### src/rtl/cordic_pair_collector.sv
// cordic_pair_collector: re-pairs serial CORDIC results into {one, two, sum} records
// and buffers them in a 2-entry FIFO with a valid/ack output handshake.
module cordic_pair_collector #(
   parameter int CORDIC_DATA_WIDTH = 22,
   parameter int FLOAT_DATA_WIDTH  = 32,
   parameter int FIFO_DEPTH        = 2
) (
   input  logic                         clk,
   input  logic                         rst,
   input  logic                         clk_en,
   input  logic [CORDIC_DATA_WIDTH-1:0] result_in,
   input  logic [FLOAT_DATA_WIDTH-1:0]  squared_in,
   input  logic                         valid_in,
   input  logic                         pipeline_cleared_in,
   input  logic                         clear_flags,
   input  logic                         out_ack,
   output logic [CORDIC_DATA_WIDTH-1:0] res_one,
   output logic [CORDIC_DATA_WIDTH-1:0] res_two,
   output logic [FLOAT_DATA_WIDTH-1:0]  sq_one,
   output logic [FLOAT_DATA_WIDTH-1:0]  sq_two,
   output logic [CORDIC_DATA_WIDTH:0]   res_sum,
   output logic                         out_valid,
   output logic                         idle,
   output logic                         pair_error,
   output logic                         overflow
);
   localparam int CW = CORDIC_DATA_WIDTH;
   localparam int FW = FLOAT_DATA_WIDTH;
   localparam logic [1:0] FULL = 2'(FIFO_DEPTH);

   typedef enum logic {FIRST, SECOND} state_t;

   typedef struct packed {
      logic [CW:0]   sum;
      logic [CW-1:0] r1;
      logic [CW-1:0] r2;
      logic [FW-1:0] s1;
      logic [FW-1:0] s2;
   } rec_t;

   state_t        state, state_n;
   logic [CW-1:0] one_res;
   logic [FW-1:0] one_sq;
   rec_t          mem [2];
   logic          wr_ptr, rd_ptr;
   logic [1:0]    count;
   logic          pc_hold, pc_eff;
   logic          push, pop, wr, err_set, ovf_set;

   always_comb begin
      state_n = state;
      push    = 1'b0;
      err_set = 1'b0;
      if (state == FIRST)
         state_n = (clk_en & valid_in) ? SECOND : FIRST;
      else begin
         state_n = clk_en ? FIRST : SECOND;
         push    = clk_en & valid_in;
         err_set = clk_en & ~valid_in;
      end
   end

   assign out_valid = (count != 2'd0);
   assign pop       = out_valid & out_ack;
   // A full FIFO still accepts a pair if the head leaves on the same edge.
   assign wr        = push & ((count != FULL) | pop);
   assign ovf_set   = push & (count == FULL) & ~pop;
   assign pc_eff    = clk_en ? pipeline_cleared_in : pc_hold;

   assign res_one = mem[rd_ptr].r1;
   assign res_two = mem[rd_ptr].r2;
   assign sq_one  = mem[rd_ptr].s1;
   assign sq_two  = mem[rd_ptr].s2;
   assign res_sum = mem[rd_ptr].sum;

   always_ff @(posedge clk or negedge rst) begin
      if (!rst) begin
         state      <= FIRST;
         one_res    <= '0;
         one_sq     <= '0;
         wr_ptr     <= 1'b0;
         rd_ptr     <= 1'b0;
         count      <= 2'd0;
         pc_hold    <= 1'b0;
         idle       <= 1'b0;
         pair_error <= 1'b0;
         overflow   <= 1'b0;
         for (int i = 0; i < 2; i++) mem[i] <= '0;
      end else begin
         state <= state_n;
         if (state == FIRST && clk_en && valid_in) begin
            one_res <= result_in;
            one_sq  <= squared_in;
         end
         if (wr) begin
            mem[wr_ptr] <= {{1'b0, one_res} + {1'b0, result_in}, one_res, result_in, one_sq, squared_in};
            wr_ptr      <= ~wr_ptr;
         end
         if (pop) rd_ptr <= ~rd_ptr;
         count      <= count + {1'b0, wr} - {1'b0, pop};
         pc_hold    <= pc_eff;
         idle       <= (state == FIRST) & (count == 2'd0) & pc_eff;
         pair_error <= err_set | (pair_error & ~clear_flags);
         overflow   <= ovf_set | (overflow & ~clear_flags);
      end
   end
endmodule

### config.mk
export PLATFORM = asap7
export DESIGN_NAME = cordic_pair_collector
export DESIGN_NICKNAME = d
export VERILOG_FILES = /design/src/rtl/cordic_pair_collector.sv
export SDC_FILE = /design/constraint.sdc
export NUM_CORES = 1
export LEC_CHECK = 0
export BUFFER_PORTS_ARGS = -buffer_cell BUFx2_ASAP7_75t_R
export CORE_MARGIN = 1.5
export CORE_UTILIZATION = 54
export CORNER = WC
export CTS_CLUSTER_DIAMETER = 15
export CTS_CLUSTER_SIZE = 28
export DETAILED_ROUTE_END_ITERATION = 8
export GPL_ROUTABILITY_DRIVEN = 0
export PLACE_DENSITY = 0.79
export SLEW_MARGIN = 10
export SYNTH_ARGS = -nofsm -noshare
export SYNTH_HDL_FRONTEND = slang
export SYNTH_SLANG_ARGS = --single-unit
### constraint.sdc
# times in ps, capacitances in fF
create_clock -name clk -period 550 [get_ports clk]
set_input_delay 27.5 -clock clk [delete_from_list [all_inputs] [get_ports clk]]
set_output_delay 27.5 -clock clk [all_outputs]
set_load 5 [all_outputs]
==> impl_metrics.tcl, run 1 <==
set metrics [dict create \
    leakagePower_nw 2720 \
    portBuffers 195 \
    syn_inst 1714 \
    hold_viol 0 \
    setup-tns-final_ps 0 \
    ys_seq_elements 325 \
    clk_path_buf_depth 3 \
    cts_tree "done" \
    critical_path_required_ps 660 \
    startpoint_type "register" \
    syn2layout_area_growth_pct 20.2 \
    finalNonFillerCells 2549 \
    whs_ps 4.15 \
    fin_area_um2 296 \
    core_region_area_um2 449 \
    drt_iter0_drc 446 \
    clock_skew_ps 12.2 \
    min_path_type "input port to register" \
    dp.cells 2329 \
    drive_gt1_share_pct 37.4 \
    final_nets 2456 \
    clk_latency_ps 121 \
    power_density_nw_per_um2 9860 \
    die_w_um 24.4 \
    final_antenna_net_count 0 \
    grt_max_degree 66 \
    switching_share_pct 40.1 \
    finalCritPeriodShare_pct 99.2 \
    p_clk_share_pct 10.4 \
    wl_per_cell_um 2.03 \
    multi_input_area_um2 107 \
    die_area_um2 593 \
    async_flop_share_pct 100 \
    start_util_pct 54.8 \
    worstPathArrival_ps 656 \
    switchingPower_mw 1.17 \
    power.total_mw 2.92 \
    dr_total_vias 17400 \
    worst_pin_slew_ps 239 \
    drt_wl_total_um 5170 \
    syn_avg_cell_area_um2 0.144 \
    via_per_inst 6.83 \
    dr.pass1.iters 4 \
    grt_pass1_vias 15900 \
    power.internal_mw 1.75 \
    grt_remaining_overflow 0 \
    outcome "completed" \
    drc 0 \
    slew_headroom_pct 25.2 \
    numCtsBuffers 15 \
    regArea_um2 123 \
    synth_area_um2 246 \
    gr-usage-all-layers_pct 10.3 \
    drv_slew 0 \
    die_y_um 24.4 \
    cts-root-buf "BUFx8" \
    insertedDiodeCount 0 \
    place_area_um2 276 \
    pwr-share-comb_pct 53.3 \
    crit_type "register to register" \
    fmaxAchievable_mhz 1830 \
    yosys_warnings 1 \
    ys.flop_type "DFFASRHQNx1" \
    clk_pin_slew_ps 29 \
    dp_hpwl_um 3500 \
    synth.yosys.seq_area_share_pct 50.0 \
    rsz0062_at_grt "true" \
    max_cap_violations 0 \
    num-fill-cells 2229 \
    pwr-share-seq_pct 36.4 \
    ir_worst_vdd_mv 5.34 \
    htree_levels 1 \
    cp-end-kind "register" \
    setup_viol 0 \
    synth_cell_types 39 \
    worstPathMaxFanout 5 \
    cts_sinks 325 \
    ios 196 \
    fp-row-count 78 \
    finalCriticalPeriod_ps 545 \
    grt_pass1_wl_um 8170 \
]
-- final cells by class --
type | count | area share (%)
flip-flops and latches | 325 | 41.6
multi-input cells | 1105 | 36.3
repair buffers | 450 | 11.7
tie cells | 325 | 4.80
inverters | 172 | 2.55
well taps | 156 | 1.54
clock buffers | 15 | 1.48
clock inverters | 1 | 0.108
-- synthesized netlist by cell type, types with 2 or more instances --
library cell / instances / share of area, %
AO221x1: 2 / 0.12
XOR2x2: 8 / 0.52
OA211x2: 17 / 0.80
NAND2x1: 224 / 8.0
AND2x2: 122 / 4.3
XNOR2x2: 30 / 2.0
OR4x1: 7 / 0.29
INVx1: 170 / 3.0
NOR2x1: 141 / 5.0
MAJx2: 10 / 0.53
AO22x1: 2 / 0.11
AND3x2: 2 / 0.083
OR2x2: 9 / 0.32
AO31x2: 3 / 0.28
BUFx3: 3 / 0.11
OR3x1: 7 / 0.25
AOI21x1: 46 / 2.2
NAND3x1: 2 / 0.13
NOR3x1: 3 / 0.20
OAI21x1: 5 / 0.24
DFFASRHQNx1: 325 / 50
XNOR2x1: 4 / 0.28
AO21x1: 213 / 7.6
BUFx2: 107 / 3.2
AND4x1: 3 / 0.12
AND3x1: 15 / 0.53
INVx2: 2 / 0.047
OA21x2: 221 / 9.2
-- cell usage in the layout (no fill, tap or decap), types with 4 or more instances in the layout --
master         n
NOR2x1       140
OAI21x1        5
TIEHIx1      325
INVx1        169
AOI21x1       46
DFFASRHQNx1  325
AND3x1        15
OR2x2          9
OA21x2       221
MAJx2         10
OA211x2       17
AO21x1       213
BUFx8          5
OR4x1          7
BUFx6f        15
XNOR2x1        4
BUFx3          7
BUFx5          6
BUFx2        419
NAND2x1      224
AND2x2       122
BUFx16f       12
OR3x1          7
XOR2x2         8
XNOR2x2       30
-- worst max-delay path: stages (launching register included) --
cell,delay (ps)
DFFASRHQNx1,101
NOR2x2,30
FAx1,42
INVx1,25
MAJx2,47
AO211x2,40
AO31x2,33
AO21x1,37
AO221x1,57
BUFx6f,35
OR4x1,55
AND3x2,29
-- logic make-up after synthesis --
logic type / count (synthesis) / synth area share (%)
other: 1 / 0.0178
AO/OA/AOI/OAI: 517 / 21.0
XOR/XNOR: 42 / 2.76
buffers and inverters: 283 / 6.40
adder cells (fa/ha/maj): 11 / 0.615
AND/OR/NAND/NOR: 535 / 19.2
flip-flops: 325 / 50.0
-- per-layer routing --
layer	track usage, %	wire (um)
M2	24.9	1790
M3	21.2	2550
M4	2.64	684
M5	1.86	150
M6	0	0
M7	0	0
-- final timing paths --
path	start	to	slack (ps)	cells after the start
max	one_res[0]$_DFFE_PN0P_	mem[126]$_DFFE_PN0P_	5	11
min	result_in[10]	mem[74]$_DFFE_PN0P_	4	4
max reg2reg	one_res[0]$_DFFE_PN0P_	mem[126]$_DFFE_PN0P_	5	11
min reg2reg	mem[175]$_DFFE_PN0P_	mem[175]$_DFFE_PN0P_	84	1
max in group asynchronous	rst	one_sq[10]$_DFFE_PN0P_	454	4
min in group asynchronous	rst	mem[55]$_DFFE_PN0P_	9	4
-- state kept, by name (all words and copies together), names as in the netlist --
name	flops
one_res	22
pair_error	1
mem	262
one_sq	32
pc_hold	1
rd_ptr	1
wr_ptr	1
overflow	1
idle	1
state	1
count	2
-- metrics by stage --
stage	setup slack, ps	util [%]
final	4.61	65.9
after detailed placement	7.04	61.5
after floorplan	-3.67	-
after global placement	8.57	61.5
after global routing	-11.1	65.9
after CTS	0.686	65.8
-- power groups by stage --
stage               Combinational [mW]  Clock (mW)  Sequential [mW]
floorplan                         1.21           0             1.05
global placement                  1.50           0             1.07
detailed placement                1.51           0             1.07
CTS                               1.56       0.308             1.06
global route                      1.63       0.322             1.08
finish                            1.56       0.304             1.06
-- timing repair --
| action | CTS | global route |
|---|---|---|
| pin swaps | 5 | 7 |
| setup buffers | 1 | 3 |
| hold buffers | 195 | 5 |
| endpoints found under the setup margin | 2 | 15 |
| endpoints found under the hold margin | 235 | 5 |
Note: power is estimated with default switching activity, not from simulation.
==> inputs of run 2 (changes only) <==
--- a/config.mk
+++ b/config.mk
@@ -13,6 +13,7 @@
 export CTS_CLUSTER_SIZE = 28
 export DETAILED_ROUTE_END_ITERATION = 8
 export GPL_ROUTABILITY_DRIVEN = 0
+export GPL_TIMING_DRIVEN = 0
 export PLACE_DENSITY = 0.79
 export SLEW_MARGIN = 10
 export SYNTH_ARGS = -nofsm -noshare
==> run 2 against run 1 <==
Net effect: final cell count is 1.9% higher; core utilization grew 0.98 points; non-clock buffer count increased by 48; sequential cell count is the same; highest routed layer unchanged; clock skew increased by 2.6 ps; the run now ends with setup timing unresolved.
==> impl_metrics.tcl, run 2 (same netlist as run 1, synthesis figures left out) <==
set metrics [dict create \
    numCtsBuffers 15 \
    clk_pin_slew_ps 27 \
    wl_m2_um 2020 \
    insertedDiodeCount 0 \
    reg.largest.list "mem x262, one_sq x32, one_res x22" \
    violations "setup timing" \
    clk_latency_ps 125 \
    ios 196 \
    drt_wl_total_um 5980 \
    num-fill-cells 2333 \
    gr-usage-all-layers_pct 11.9 \
    worst_pin_slew_ps 146 \
    finalNonFillerCells 2598 \
    crit_type "register to register" \
    worstPathMaxFanout 6 \
    grt_pass1_vias 16700 \
    drv_slew 0 \
    worst_r2r_path_depth 11 \
    outcome "finished with violations" \
    startpoint_type "register" \
    place_ws_ps -38.8 \
    r2r_setup_slack_ps -9 \
    portBuffers 190 \
    ir_worst_vdd_mv 5.76 \
    grt_max_degree 66 \
    fmaxAchievable_mhz 1790 \
    fin_area_um2 301 \
    crit_path_cell_trace "BUFx3, NOR2x2, FAx1, INVx1, MAJx2, AO211x2, AO31x2, AO21x1, AO221x2, XOR2x2, AO21x1" \
    die_area_um2 593 \
    clock_skew_ps 14.8 \
    die_w_um 24.4 \
    finalCriticalPeriod_ps 559 \
    grt_pass1_wl_um 9130 \
    cts-root-buf "BUFx8" \
    finalCritPeriodShare_pct 102 \
    cp-end-kind "register" \
    min_path_type "input port to asynchronous set/reset pin" \
    dr.pass1.iters 4 \
    cp_slowest_cell "DFFASRHQNx1" \
    top_register "mem" \
    hold_viol 0 \
    final_common_cell "BUFx2" \
    critical_path_required_ps 637 \
    drt_iter0_drc 484 \
    max_cap_violations 0 \
    start_util_pct 54.8 \
    mostFrequentLayoutCells "BUFx2 (469), DFFASRHQNx1 (325), TIEHIx1 (325)" \
    wl_per_cell_um 2.30 \
    reg2reg_to "mem[122]$_DFFE_PN0P_" \
    largest_reg_flops 262 \
    cts_tree "done" \
    final_nets 2504 \
    clk_path_buf_depth 3 \
    syn2layout_area_growth_pct 22.0 \
    via_per_inst 6.94 \
    dr_total_vias 18000 \
    setup_viol 2 \
    final_antenna_net_count 0 \
    drc 0 \
    multi_input_area_um2 107 \
    dp.cells 2389 \
    drive_gt1_share_pct 38.8 \
    fp-row-count 78 \
    dp_hpwl_um 4290 \
    htree_levels 1 \
    whs_ps 1.87 \
    regArea_um2 123 \
    fin_ws_ps -9.50 \
    critPathMaxStageDelay_ps 83 \
    fin_util_pct 66.9 \
    grt_remaining_overflow 0 \
    cts_sinks 325 \
    r2r-start "one_res[0]$_DFFE_PN0P_" \
    rsz0062_at_grt "true" \
    m4WireLength_um 833 \
    worstPathArrival_ps 646 \
    slew_headroom_pct 54.4 \
    place_area_um2 281 \
    m3_length_um 2970 \
    core_region_area_um2 449 \
    power_density_nw_per_um2 9830 \
    leakagePower_nw 2810 \
    crit_top_cell "AO21x1" \
    die_y_um 24.4 \
]
run 2: cell count changes in the layout (fill, tap and decap cells not counted), moves of 5 or more:
cell	delta
BUFx6f	-13
BUFx2	+50
BUFx24	+5
BUFx5	-6
BUFx3	+12
run 2: worst max-delay path by stage:
stage / start / to / slack, ps / cells past startpoint
final: one_res[0]$_DFFE_PN0P_ / mem[122]$_DFFE_PN0P_ / -9 / 11
after global routing: one_res[0]$_DFFE_PN0P_ / mem[122]$_DFFE_PN0P_ / -22 / 11
after CTS: one_res[0]$_DFFE_PN0P_ / mem[122]$_DFFE_PN0P_ / -7 / 11
after detailed placement: one_res[1]$_DFFE_PN0P_ / mem[253]$_DFFE_PN0P_ / -39 / 11
after global placement: rst / mem[67]$_DFFE_PN0P_ / -522 / 1
after floorplan: one_res[1]$_DFFE_PN0P_ / mem[122]$_DFFE_PN0P_ / -4 / 11
run 2: stage by stage:
| stage | setup TNS (ps) | total power [mW] |
|---|---|---|
| after detailed placement | -232 | 2.63 |
| after global placement | -160288 | 2.62 |
| after floorplan | -7.34 | 2.27 |
| after CTS | -7.06 | 2.96 |
| final | -14.1 | 2.96 |
| after global routing | -39.5 | 3.06 |
run 2: final cells by class:
type / count / area share, %
Timing Repair Buffer: 388 / 10.1
Multi-Input combinational cell: 1105 / 35.8
Buffer: 110 / 2.81
Clock buffer: 15 / 1.46
Clock inverter: 2 / 0.155
Inverter: 172 / 2.52
Tie cell: 325 / 4.73
Tap cell: 156 / 1.51
Sequential cell: 325 / 41.0
run 2: layer usage:
layer	share of wire (%)	vias to the layer above	GRT usage (%)
M2	34	9987	28.9
M4	14	141	2.54
M7	0	-	0
M3	50	1321	25.0
M6	0	0	0
M1	-	6592	-
M5	2.5	0	1.84
run 2: report_power, final:
group          leakage, nW  total, mW  internal (mW)  switching [mW]
combinational         1920       1.58          0.712           0.871
sequential             793       1.06          0.902           0.159
clock                  100      0.309          0.135           0.174
total                 2810       2.96           1.75            1.20
run 2: repair_timing:
action | in CTS | in global routing
pin swaps | 6 | 4
endpoints found under the hold margin | 378 | 1
hold buffers | 184 | 1
gates cloned | 0 | 0
setup endpoints to repair | 142 | 209
setup buffers | 6 | 2
run 2: worst max-delay path: cells and delay by family (launching register included):
kind / cells / cell delay, ps
buf+inv: 2 / 55
fa+ha+maj: 2 / 87
xor+xnor: 1 / 62
flops: 1 / 83
simple gates: 1 / 19
compound gates: 5 / 214
